**config.mk**
```make
export PLATFORM = ihp-sg13g2
export DESIGN_NAME = logic_op_scheduler
export DESIGN_NICKNAME = d
export VERILOG_FILES = /design/src/rtl/logic_op_scheduler.sv
export SDC_FILE = /design/constraint.sdc
export NUM_CORES = 1
export LEC_CHECK = 0
export BUFFER_PORTS_ARGS = -buffer_cell sg13g2_buf_2
export CAP_MARGIN = 20
export CORE_AREA = 22 22 128 131
export CTS_BUF_LIST = sg13g2_buf_16
export CTS_CLUSTER_DIAMETER = 150
export DETAILED_ROUTE_END_ITERATION = 10
export DIE_AREA = 0 0 150 153
export GPL_ROUTABILITY_DRIVEN = 1
export GPL_TIMING_DRIVEN = 0
export PLACE_DENSITY_LB_ADDON = 0.2
export SLEW_MARGIN = 20
export SYNTH_ARGS = -nofsm -noshare
export SYNTH_HDL_FRONTEND = slang
export SYNTH_SLANG_ARGS = --single-unit
```
**constraint.sdc**
```tcl
create_clock -name clk -period 2.7 [get_ports clk]
set_input_delay 0.54 -clock clk [delete_from_list [all_inputs] [get_ports clk]]
set_output_delay 0.54 -clock clk [all_outputs]
set_load 0.05 [all_outputs]
```
**src/rtl/logic_op_scheduler.sv**
```systemverilog
`default_nettype none
// ============================================================================
//  Module      : logic_op_scheduler
//  Description : Two-requester round-robin front end for one shared 1-bit
//                logic-gate unit. The granted request's operands are streamed
//                LSB-first through the gate, one bit per cycle, and the
//                assembled word is returned on a tagged valid/ready response.
//  Revision    : 1.0  initial release
// ============================================================================
module logic_op_scheduler #(
    parameter int WIDTH = 8
) (
    input  logic             clk,
    input  logic             rst,

    input  logic             req0_valid,
    output logic             req0_ready,
    input  logic [2:0]       req0_op,
    input  logic [WIDTH-1:0] req0_a,
    input  logic [WIDTH-1:0] req0_b,

    input  logic             req1_valid,
    output logic             req1_ready,
    input  logic [2:0]       req1_op,
    input  logic [WIDTH-1:0] req1_a,
    input  logic [WIDTH-1:0] req1_b,

    output logic             rsp_valid,
    input  logic             rsp_ready,
    output logic [WIDTH-1:0] rsp_data,
    output logic             rsp_id,

    output logic             busy
);

    // Bit index must hold 0..WIDTH-1; keep at least one bit for WIDTH=1.
    localparam int              IDX_W      = (WIDTH > 1) ? $clog2(WIDTH) : 1;
    localparam logic [IDX_W-1:0] C_LAST_IDX = IDX_W'(WIDTH - 1);
    localparam logic [IDX_W-1:0] C_IDX_ONE  = IDX_W'(1);

    // Operation codes
    localparam logic [2:0] C_OP_AND  = 3'd0;
    localparam logic [2:0] C_OP_OR   = 3'd1;
    localparam logic [2:0] C_OP_NOT  = 3'd2;
    localparam logic [2:0] C_OP_NAND = 3'd3;
    localparam logic [2:0] C_OP_NOR  = 3'd4;
    localparam logic [2:0] C_OP_XOR  = 3'd5;
    localparam logic [2:0] C_OP_XNOR = 3'd6;

    typedef enum logic [1:0] {
        S_IDLE = 2'd0,
        S_RUN  = 2'd1,
        S_DONE = 2'd2
    } state_t;

    state_t            state_q,  state_d;
    logic              ptr_q,    ptr_d;     // requester favoured on a tie
    logic [IDX_W-1:0]  idx_q,    idx_d;     // bit currently being processed
    logic [2:0]        op_q,     op_d;
    logic [WIDTH-1:0]  a_q,      a_d;
    logic [WIDTH-1:0]  b_q,      b_d;
    logic              id_q,     id_d;
    logic [WIDTH-1:0]  result_q, result_d;

    logic              w_grant1;            // arbiter picks requester 1
    logic              w_can_accept;        // FSM able to take a request now
    logic              w_accept;            // a handshake happens this cycle
    logic              w_a_bit;
    logic              w_b_bit;
    logic              w_gate_bit;

    // Arbitration: a lone requester always wins; on a tie the pointer decides.
    always_comb begin
        w_grant1     = req1_valid && (!req0_valid || ptr_q);
        w_can_accept = (state_q == S_IDLE) && !rst;
        req0_ready   = w_can_accept && req0_valid && !w_grant1;
        req1_ready   = w_can_accept && w_grant1;
        w_accept     = req0_ready || req1_ready;
    end

    // Shared gate unit: every function evaluated on the current bit pair,
    // the latched op selects which one is written back.
    always_comb begin
        w_a_bit    = a_q[idx_q];
        w_b_bit    = b_q[idx_q];
        w_gate_bit = 1'b0;
        case (op_q)
            C_OP_AND:  w_gate_bit =   w_a_bit & w_b_bit;
            C_OP_OR:   w_gate_bit =   w_a_bit | w_b_bit;
            C_OP_NOT:  w_gate_bit =  ~w_a_bit;
            C_OP_NAND: w_gate_bit = ~(w_a_bit & w_b_bit);
            C_OP_NOR:  w_gate_bit = ~(w_a_bit | w_b_bit);
            C_OP_XOR:  w_gate_bit =   w_a_bit ^ w_b_bit;
            C_OP_XNOR: w_gate_bit = ~(w_a_bit ^ w_b_bit);
            default:   w_gate_bit = 1'b0;   // reserved op gives zeros
        endcase
    end

    // Next-state logic for the IDLE -> RUN -> DONE sequencer and datapath.
    always_comb begin
        state_d  = state_q;
        ptr_d    = ptr_q;
        idx_d    = idx_q;
        op_d     = op_q;
        a_d      = a_q;
        b_d      = b_q;
        id_d     = id_q;
        result_d = result_q;

        case (state_q)
            S_IDLE: begin
                if (w_accept) begin
                    id_d     = w_grant1;
                    op_d     = w_grant1 ? req1_op : req0_op;
                    a_d      = w_grant1 ? req1_a  : req0_a;
                    b_d      = w_grant1 ? req1_b  : req0_b;
                    idx_d    = '0;
                    result_d = '0;
                    // Favour the other requester next time.
                    ptr_d    = ~w_grant1;
                    state_d  = S_RUN;
                end
            end
            S_RUN: begin
                result_d[idx_q] = w_gate_bit;
                if (idx_q == C_LAST_IDX) begin
                    idx_d   = '0;
                    state_d = S_DONE;
                end else begin
                    idx_d   = idx_q + C_IDX_ONE;
                end
            end
            S_DONE: begin
                // Result and tag held until the consumer takes them.
                if (rsp_ready) begin
                    state_d = S_IDLE;
                end
            end
            default: begin
                state_d = S_IDLE;
            end
        endcase
    end

    // State registers with synchronous reset; reset also aborts any operation.
    always_ff @(posedge clk) begin
        if (rst) begin
            state_q  <= S_IDLE;
            ptr_q    <= 1'b0;
            idx_q    <= '0;
            op_q     <= '0;
            a_q      <= '0;
            b_q      <= '0;
            id_q     <= 1'b0;
            result_q <= '0;
        end else begin
            state_q  <= state_d;
            ptr_q    <= ptr_d;
            idx_q    <= idx_d;
            op_q     <= op_d;
            a_q      <= a_d;
            b_q      <= b_d;
            id_q     <= id_d;
            result_q <= result_d;
        end
    end

    // Response and status outputs derived directly from registered state.
    always_comb begin
        rsp_valid = (state_q == S_DONE);
        rsp_data  = result_q;
        rsp_id    = id_q;
        busy      = (state_q != S_IDLE);
    end

endmodule
`default_nettype wire
```
* After elaboration in Yosys (flattened, before gate mapping)
Index checks and enable logic that the tools add are counted.
W data, S select, Z words.
** Operators by class
- $add $sub $neg :: 1
- $mul :: 0
- Div/mod/pow operators :: 0
- Order comparisons :: 2
- Equal/unequal tests :: 12
- Shifts and indexed selects :: 0
- Mux-type cells :: 20
- Bitwise gates (word level) :: 8
- Reduce and logical (&&, ||, !) cells :: 18
** Operators with widths (number)
- $mux W8 :: 3
- $pmux W8 S2 :: 1
- $eq A3 B3 Y1 const B :: 4
- $mux W3 :: 3
- $bwmux W8 :: 1
- $pmux W1 S7 :: 1
- $bmux W1 S3 :: 2
- $eq A3 B2 Y1 const B :: 2
- $logic_and A1 B1 Y1 :: 6
- $mux W2 :: 3
- $pmux W2 S3 :: 1
- $pmux W3 S2 :: 1
- $not A1 Y1 :: 5
- $lt A3 B4 Y1 const B :: 1
- $ne A2 B2 Y1 const B :: 2
- $reduce_and A2 Y1 :: 2
- $reduce_bool A2 Y1 :: 2
- $add A3 B1 Y3 const B :: 1
- $demux W1 S3 :: 1
- $eq A3 B1 Y1 const B :: 1
- $ge A3 B1 Y1 const B :: 1
- $logic_not A1 Y1 :: 3
- $logic_not A3 Y1 :: 1
- $mux W1 :: 3
- other kinds (9) :: 10
** Word-level totals
- Bits in registers :: 34
- Bits in latches :: 0
- Bits in writable memories :: 0
- Bits in read-only memories :: 0
- Bits of input ports :: 43
- Output and inout port bits :: 13
- Logic and storage cells :: 69
- Memories :: 0

* Logic depth before layout (Yosys ltp)
Gate-level depths: netlist (run 1).
- Depth after elaboration :: 8
- Mapped depth :: 9
- Gate-level depth less buffers :: 6

* Least setup slack after synthesis (run 1)
No wires, ideal clock.
- Kind :: input -> output
- Start :: input port req0_valid
- End :: output port req0_ready
- Arrival time :: 1652 ps
- Data required time :: 2160 ps
- Path slack :: 508 ps
- Stages on the path :: 5
- Buffers on the path :: 1
- Path through :: inv_1 o21ai_1 buf_1 inv_1 nor4_1
** On the way
- Cells in the longest elaborated chain, start to end :: 5
- Elaborated cells on any way between the ends :: 6
- Classes of those cells :: 6 x reduce/logical
** RTL lines
- from (decl) :: RTL line 16 : input logic req0_valid,
- $logic_not A1 Y1 :: RTL line 74 : w_grant1 = req1_valid && (!req0_valid || ptr_q);
- $logic_or A1 B1 Y1 :: RTL line 74
- $logic_and A1 B1 Y1 :: RTL line 74
- $logic_not A1 Y1 :: RTL line 76 : req0_ready = w_can_accept && req0_valid && !w_grant1;
- $logic_and A1 B1 Y1 * :: RTL line 76
- to (decl) :: RTL line 17 : output logic req0_ready,
Mark *: on every way between the ends. The rest lies on a longest branch, timed or not.

* Final worst setup path (run 1)
Ends and elaborated chain as after synthesis.

==> summary.md, run 1 <==
| Metric | Value |
|---|---|
| Status | complete, no violations |
| CTS Hold Bufs | 0 |
| Largest net degree at the start of global routing | 9 |
| Yosys top cell area share | 0.439 |
| Worst reg2reg startpoint | idx_q[2] |
| CP endpoint kind | output port |
| Vias per cell | about 5.4 |
| TritonCTS Buffers | 9 |
| Mean post-synth cell area | between 15 and 20 um^2 |
| Kind of cell adding the most delay to the critical path | buffers and inverters |
| Post-Syn Area | about 3800 um^2 |
| DRC | 0 |
| Antenna cells | 0 |
| Max Fclk | around 0.46 GHz |
| Initial DRC count | a little over 60 |
| Worst endpoint required time | between 2000 and 2500 ps |
| Leak | between 400 and 500 nW |
| Max VDD drop | between 4 and 5 mV |
| Ratio of total power to cell area | ~320 nW/um^2 |
| # placed instances | about 330 |
| Clock Pin Slew Worst Setup and Hold Paths | roughly 20 ps |
| Clock Latency Late Sink | about 160 ps |
| RSZ-0062 raised after global routing | false |
| Post-route ant nets | 0 |
| Reg power frac | 0.458 |
| HP Class | reg2reg |
| Area leader, netlist | dfrbpq_1 |
| Most instantiated cells after synthesis | 45 x nor2_1, 34 x dfrbpq_1, 22 x mux2_1, 22 x nor3_1, 15 x o21ai_1 |
| Actual slew at the worst max-slew pin | ~260 ps |
| Power Total | approximately 0.0016 W |
| GRT overflow | 0 |
| Tap Count | 0 |
| DR vias | ~1,900 |
| Psw | between 0.0003 and 0.0004 W |
| Final HPWL DP | around 6500 um |
| # IOs | 56 |
| Switching share of power | 0.189 |
| PortBufs | 54 |
| Post-CTS Setup Bufs | 0 |
| Hold worst-path end | rsp_data[3] |
| Area contributors post-synth | dfrbpq_1 44%, mux2_1 11%, nor2_1 8.6% |
| Multi-input gate area | 1820 um^2 |
| Reg2reg setup slack | 1030 ps |
| Clock power frac | 0.415 |
| Tmin final | about 2200 ps |
| Hold Path Stages | 2 |
| Vias in the first global route | 2,019 |
| Max capacitance violation total | 0 |
| Post-synthesis sequential area ratio | 0.439 |
| Wire length on Metal4 | between 90 and 100 um |
| HP Start | rsp_data[3] |
| Total track usage | 0.0509 |
| Layout cell share with drive strength beyond 1 | 0.213 |
| Fill cells | around 700 |
| Final #Nets | around 390 |
| Row count | 28 |
| WS Path Type | in2out |
| Power share of the combinational group | 0.127 |
| CP Buf/Inv Count | 6 |
| Pint | between 0.001 and 0.0015 W |
| Cells along the critical path | buf_2 -> inv_1 -> o21ai_1 -> buf_1 -> buf_1 -> inv_1 -> nor4_1 -> buf_2 |
| Wire per inst | roughly 23 um |
| DRT Metal2 WL | 4560 um |
| Routability congestion estimate from global placement | about 0.52 |
| Die H | roughly 150 um |
| Initial antenna violation count | 0 |
| Slowest-stage cell, CP | buf_1 |
| Most used DFF post-synth | dfrbpq_1 |
| Area added between synthesis and finish | 33.7% |
| Final setup viols | 0 |
| First-pass DRT Iterations | 4 |
| DR top layer | Metal4 |
| Final Hold Viols | 0 |
| Chip width | about 150 um |
| Routed Metal3 length | ~3400 um |
| Startpoint types | input pin |
| Fin Clk Skew | approximately 1.2 ps |
| Most common cell in the netlist | nor2_1 |
| Fin crit share | 0.808 |
| CTS tree | done |
| Final WL | 8100 um |
| TNS Setup | 0 ps |
| Synthesized instance count | between 200 and 250 |
| Initial Util | 0.340 |
| Final Non-Filler Cells | 348 |
| Worst R2R End | rsp_data[7] |
| Total die area | about 23,000 um^2 |
| Register Area | between 1500 and 2000 um^2 |
| Final Max Slew Viols | 0 |
| Root buffer cell | buf_16 |
| Clk buf depth | 2 |
| Yosys reg bits | 34 |
| Max-fanout violation count | 0 |
| R2r worst-path depth | 9 |
| Cell variety after synth | 32 |
| Critical Path Max Stage Delay | roughly 250 ps |
| First-pass GRT wire length | approximately 13,000 um |
| Core Area | about 11,000 um^2 |
| Ys Warns | 1 |
| Critical Path Fanout Max | 8 |
| CTS resizes | 0 |
| Slew margin rel. | 0.895 |
| H-tree depth | 3 |
| Worst Path Arrival | 1640 ps |
| Clock tree sinks | 34 |
power by group through the flow:
| stage | Sequential [W] | Clock (W) | Combinational (W) |
|---|---|---|---|
| after detailed placement | 0.000748 | 0 | 0.000206 |
| after CTS | 0.000743 | 0.000686 | 0.000207 |
| after floorplan | 0.000748 | 0 | 0.000141 |
| final | 0.000743 | 0.000673 | 0.000206 |
| after global placement | 0.000747 | 0 | 0.000196 |
| after global routing | 0.000746 | 0.000705 | 0.000228 |
cells in the final DEF, fill, tap and decap left out, drive strengths merged, types with 6 or more instances in the layout:
| cell | synthesis | final |
|---|---|---|
| buf | 17 | 95 |
| nor2 | 45 | 45 |
| dfrbpq | 34 | 34 |
| tiehi | 1 | 34 |
| mux2 | 24 | 24 |
| nor3 | 23 | 23 |
| o21ai | 15 | 15 |
| inv | 8 | 14 |
| nand3 | 11 | 11 |
| nand2b | 8 | 8 |
| nand4 | 8 | 8 |
| nand2 | 6 | 6 |
final cells by class:
type,instances,share of cell area
Sequential cell,34,0.328
Timing Repair Buffer,69,0.118
Tie cell,34,0.0486
Multi-Input combinational cell,171,0.358
Inverter,8,0.00893
Clock inverter,6,0.00643
Buffer,17,0.0511
Clock buffer,9,0.0804
registers in the layout (all words and copies together) (netlist names):
signal,cells
rsp_id,1
rsp_data,8
a_q,8
ptr_q,1
op_q,3
idx_q,3
state_q,2
b_q,8
worst register-to-register path, delay by kind of cell, from the launching register on:
kind                   cells  stage delay [ps]
muxes                      2              470
buffers and inverters      3              390
DFF                        1              210
and+or+nand+nor            2              260
AOI/OAI and AO/OA          2              210
metrics by stage:
step                      utilization  hold WS, ps  instance area, um^2  setup WS, ps
after global placement          0.405          283                 4530           598
final                           0.454          286                 5080           519
after detailed placement        0.415          284                 4640           519
after global routing            0.454          311                 5080           339
after floorplan                     -          288                 4040           508
after CTS                       0.454          290                 5080           503
metal layers:
| layer | vias to the layer above | global-route usage |
|---|---|---|
| Metal1 | 1034 | - |
| Metal2 | 826 | 0.133 |
| Metal3 | 20 | 0.0766 |
| Metal4 | 0 | 0 |
| Metal5 | - | 0 |
how the worst max path moves through the flow:
stage / start / end / slack, ps / cells after the start
3_3_place_gp: req0_valid / req0_ready / 600 / 7
3_5_place_dp: rst / a_q[0] / 520 / 12
2_1_floorplan: req0_valid / req0_ready / 510 / 5
5_1_grt: req0_valid / req0_ready / 340 / 8
4_1_cts: req0_valid / req0_ready / 500 / 8
6_report: req0_valid / req0_ready / 520 / 8
logic make-up after synthesis:
kind of cell / synth area share
and+or+nand+nor: 0.281
muxes: 0.136
other: 0.00191
AOI/OAI and AO/OA: 0.0621
buffers and inverters: 0.0803
DFF: 0.439
Note: power is estimated with default switching activity, not from simulation.
==> run 2: changes to the inputs <==
clock period = 2 ns   (was 2.7 ns; I/O delays follow)
==> summary.md, run 2 (synthesis results as in run 1) <==
| Metric | Value |
|---|---|
| Final HPWL DP | 6520 um |
| Status | complete, no violations |
| Clock Latency Late Sink | ~160 ps |
| GRT overflow | 0 |
| Total die area | ~23,000 um^2 |
| Max capacitance violation total | 0 |
| Final Non-Filler Cells | 348 |
| Routed Metal3 length | approximately 3500 um |
| Final Cell Area | between 5000 and 6000 um^2 |
| Critical Path Fanout Max | 8 |
| Worst endpoint required time | around 2000 ps |
| Largest net degree at the start of global routing | 9 |
| Final WL | 8110 um |
| Tmin final | approximately 1800 ps |
| # IOs | between 50 and 60 |
| First-pass DRT Iterations | 4 |
| RSZ-0062 raised after global routing | false |
| H-tree depth | 3 |
| Worst Path Arrival | 1830 ps |
| Initial DRC count | slightly below 80 |
| Pint | between 0.0015 and 0.002 W |
| Clock Pin Slew Worst Setup and Hold Paths | about 20 ps |
| Max-fanout violation count | 0 |
| Wire per inst | around 23 um |
| CTS tree | done |
| Clk buf depth | 2 |
| Ratio of total power to cell area | around 430 nW/um^2 |
| CP endpoint kind | register |
| Clock power frac | 0.415 |
| Power share of the combinational group | 0.127 |
| Tap Count | 0 |
| Most common cell after layout, fill and taps aside | buf_2 |
| Vias in the first global route | 2,019 |
| First-pass GRT wire length | around 13,000 um |
| Register Area | about 1700 um^2 |
| Layout cell share with drive strength beyond 1 | 0.218 |
| Slew margin rel. | 0.894 |
| Cell mode on critical path | buf_1 |
| Actual slew at the worst max-slew pin | about 270 ps |
| Psw | just over 0.0004 W |
| Root buffer cell | buf_16 |
| DR vias | 1,892 |
| Initial antenna violation count | 0 |
| Multi-input gate area | between 1500 and 2000 um^2 |
| # placed instances | 333 |
| Core Area | ~11,000 um^2 |
| DR top layer | Metal4 |
| Chip width | approximately 150 um |
| TritonCTS Buffers | 9 |
| DRT Metal2 WL | approximately 4600 um |
| Final #Nets | a little under 400 |
| Final setup viols | 0 |
| Fin Clk Skew | between 1 and 1.5 ps |
| Area post-placement | between 4000 and 5000 um^2 |
| Wire length on Metal4 | between 80 and 90 um |
| Most frequent cells in the layout | 59 x buf_2, 45 x nor2_1, 34 x dfrbpq_1, 34 x tiehi, 23 x buf_1 |
| WS Path Type | in2reg |
| Fin crit share | 0.906 |
| Max VDD drop | approximately 6.7 mV |
| Critical Path Max Stage Delay | approximately 180 ps |
| Max Fclk | about 0.55 GHz |
| Switching share of power | 0.188 |
| Die H | around 150 um |
| HP Class | reg2reg |
| Cells along the critical path | buf_2 -> buf_1 -> inv_1 -> buf_1 -> buf_1 -> nand3_1 -> buf_1 -> buf_1 -> buf_1 -> buf_1 -> nor2_1 -> nor3_1 |
| Total track usage | 0.0509 |
| CTS Hold Bufs | 0 |
| Fill cells | 707 |
| Routability congestion estimate from global placement | between 0.5 and 0.6 |
| Slowest-stage cell, CP | buf_1 |
| Initial Util | 0.340 |
| Post-route ant nets | 0 |
| Final Max Slew Viols | 0 |
| Startpoint types | input pin |
| Clock tree sinks | 34 |
| Vias per cell | 5.44 |
| Reg power frac | 0.458 |
| Antenna cells | 0 |
| Final Hold Viols | 0 |
| PortBufs | 54 |
| Row count | 28 |
| Area added between synthesis and finish | 33.8% |
| Leak | approximately 410 nW |
| DRC | 0 |
## run 2: cell types whose count changed in the layout (fill, tap and decap cells not counted)
cell,change
buf_1,-2
buf_2,+2
## run 2: routing by layer
metal | vias up | global-route usage
Metal1 | 1034 | -
Metal2 | 830 | 0.133
Metal3 | 28 | 0.0766
Metal4 | 0 | 0
Metal5 | - | 0
## run 2: final timing paths
check              startpoint     endpoint  slack [ps]  cells past startpoint
setup / recovery          rst       a_q[0]         190                     12
hold / removal    rsp_data[3]  rsp_data[3]         290                      2
setup reg to reg     idx_q[2]  rsp_data[7]         340                      9
hold reg to reg   rsp_data[3]  rsp_data[3]         290                      2
## run 2: final cells by class
type,instances,share of cell area
multi-input combinational,171,0.358
sequential,34,0.328
timing repair buffer,69,0.119
clock buffer,9,0.0804
buffer,17,0.0511
tie,34,0.0486
inverter,8,0.00893
clock inverter,6,0.00643
## run 2: power by group through the flow
stage	sequential, W	combinational [W]	clock [W]
after global placement	0.00101	0.000264	0
after detailed placement	0.00101	0.000279	0
final	0.00100	0.000278	0.000908
after CTS	0.00100	0.000280	0.000926
after floorplan	0.00101	0.000191	0
after global routing	0.00101	0.000309	0.000952
## run 2: worst max-delay path: cells and delay by family
kind	cells	cell delay, ps
buffers and inverters	9	1200
AND/OR/NAND/NOR	3	240
## run 2: through the flow
stage,setup TNS (ps),power [W],setup WS [ps],utilization,hold slack [ps]
6_report,0,0.00219,188,0.455,286
5_1_grt,0,0.00227,42.2,0.455,311
4_1_cts,0,0.00221,82.9,0.454,290
3_5_place_dp,-138,0.00129,-41.5,0.415,284
3_3_place_gp,0,0.00127,178,0.405,283
2_1_floorplan,0,0.00120,88.2,-,288
## run 2: what timing repair did
| action | 4_1_cts | 5_1_grt |
|---|---|---|
| endpoints found under the hold margin | 0 | 0 |
| setup buffers | 0 | 0 |
| setup endpoints to repair | 0 | 2 |
| gates resized for setup | 0 | 2 |
==> run 3: changes to the inputs <==
CTS_BUF_LIST = sg13g2_buf_4 sg13g2_buf_8   (was sg13g2_buf_16)
REMOVE_ABC_BUFFERS = 1   (was unset)
==> summary.md, run 3 (synthesis results as in run 1) <==
| Metric | Value |
|---|---|
| Final WL | 7540 um |
| First-pass GRT wire length | approximately 12,000 um |
| Row count | 28 |
| Most common cell after layout, fill and taps aside | buf_2 |
| Startpoint types | input pin |
| Final Non-Filler Cells | about 340 |
| # placed instances | approximately 320 |
| CTS Hold Bufs | 0 |
| Final WS setup | roughly 320 ps |
| Routed Metal3 length | 3560 um |
| Power Total | approximately 0.0016 W |
| Max-fanout violation count | 0 |
| Post-CTS Setup Bufs | 0 |
| Hold Path Stages | 2 |
| Slowest-stage cell, CP | buf_1 |
| Reg2reg setup slack | just under 400 ps |
| # IOs | 56 |
| HP Class | reg2reg |
| Core Area | approximately 11,000 um^2 |
| First-pass DRT Iterations | 4 |
| Pre-CTS setup slack | approximately 110 ps |
| Slew margin rel. | 0.902 |
| Critical Path Max Stage Delay | between 200 and 300 ps |
| DR top layer | Metal5 |
| Final HPWL DP | roughly 6000 um |
| H-tree depth | 3 |
| Antenna cells | 0 |
| Tap Count | 0 |
| Total track usage | 0.0473 |
| Leak | around 420 nW |
| Max VDD drop | roughly 3.6 mV |
| GRT overflow | 0 |
| Tmin final | ~1700 ps |
| Initial DRC count | 74 |
| CTS resizes | 0 |
| Clk buf depth | 2 |
| Wire per inst | between 20 and 25 um |
| TritonCTS Buffers | 9 |
| RSZ-0062 raised after global routing | false |
| Clock Latency Late Sink | 220 ps |
| R2r worst-path depth | 7 |
| DRC | 0 |
| Fin crit share | 0.838 |
| Max Fclk | about 0.60 GHz |
| Largest net degree at the start of global routing | 9 |
| PortBufs | 55 |
| Initial Util | 0.340 |
| Actual slew at the worst max-slew pin | 246 ps |
| CP endpoint kind | output port |
| Max capacitance violation total | 0 |
| Status | complete, no violations |
| Clock Pin Slew Worst Setup and Hold Paths | roughly 40 ps |
| Post-route ant nets | 0 |
| Critical Path Fanout Max | 8 |
| Cells along the critical path | buf_2 -> inv_1 -> o21ai_1 -> buf_1 -> inv_1 -> nor4_1 -> buf_2 |
| CTS tree | done |
| Multi-input gate area | roughly 1800 um^2 |
| Fill cells | between 700 and 800 |
| Ratio of total power to cell area | around 350 nW/um^2 |
| WS Path Type | in2out |
| Total die area | 23,000 um^2 |
| Vias in the first global route | ~2,000 |
| Register Area | 1670 um^2 |
| Final Max Slew Viols | 0 |
| Die H | approximately 150 um |
| DRT Metal2 WL | 3830 um |
| Final Hold Viols | 0 |
| Area added between synthesis and finish | 21.1% |
| Worst Path Arrival | approximately 1300 ps |
| Wire length on Metal4 | 145 um |
| Fin Clk Skew | between 2 and 3 ps |
| Clock tree sinks | 34 |
| Most frequent cells in the layout | 55 x buf_2, 45 x nor2_1, 34 x dfrbpq_1, 34 x tiehi |
| Layout cell share with drive strength beyond 1 | 0.201 |
| Worst endpoint required time | 1600 ps |
| Chip width | about 150 um |
| DR vias | approximately 1,800 |
| Initial antenna violation count | 0 |
| Root buffer cell | buf_4 |
| Vias per cell | between 5 and 6 |
| Final #Nets | between 300 and 400 |
| Routability congestion estimate from global placement | 0.531 |
| Final setup viols | 0 |
==> run 3: cell count changes in the layout (fill, tap and decap cells not counted), sizes merged <==
cell,delta
buf,-9
==> run 3: worst paths after layout <==
kind	start	to
worst max register to register	idx_q[2]	rsp_data[4]
worst max-delay path	req0_valid	req0_ready
worst min register to register	rsp_data[7]	rsp_data[7]
worst min-delay path	rsp_data[7]	rsp_data[7]
==> run 3: final cells by class <==
class	count	area share
clock buffer	9	0.0284
clock inverter	6	0.00710
inverter	8	0.00986
multi-input combinational	171	0.396
sequential	34	0.362
tie	34	0.0536
timing repair buffer	77	0.143
==> run 3: power by group <==
part	internal, W	switching [W]
sequential	0.000979	0.0000167
combinational	0.000114	0.000142
clock	0.000174	0.000171
total	0.00127	0.000329
==> run 3: critical path: cells and delay by family <==
family          cells  cell delay, ps
buf+inv             5             630
compound gates      1             140
simple gates        1             110
==> run 3: per-stage QoR <==
stage	setup TNS (ps)	instance area (um^2)	util	hold WS, ps
6_report	0	4600	0.412	289
5_1_grt	0	4600	0.412	307
4_1_cts	0	4600	0.412	292
3_5_place_dp	0	4440	0.397	280
3_3_place_gp	-10020	4280	0.383	276
2_1_floorplan	-510	3780	-	285
==> run 3: routing by layer <==
layer / GRT usage / vias to the layer above
Metal1: - / 1010
Metal2: 0.114 / 783
Metal3: 0.0783 / 30
Metal4: 0 / 2
Metal5: 0 / -
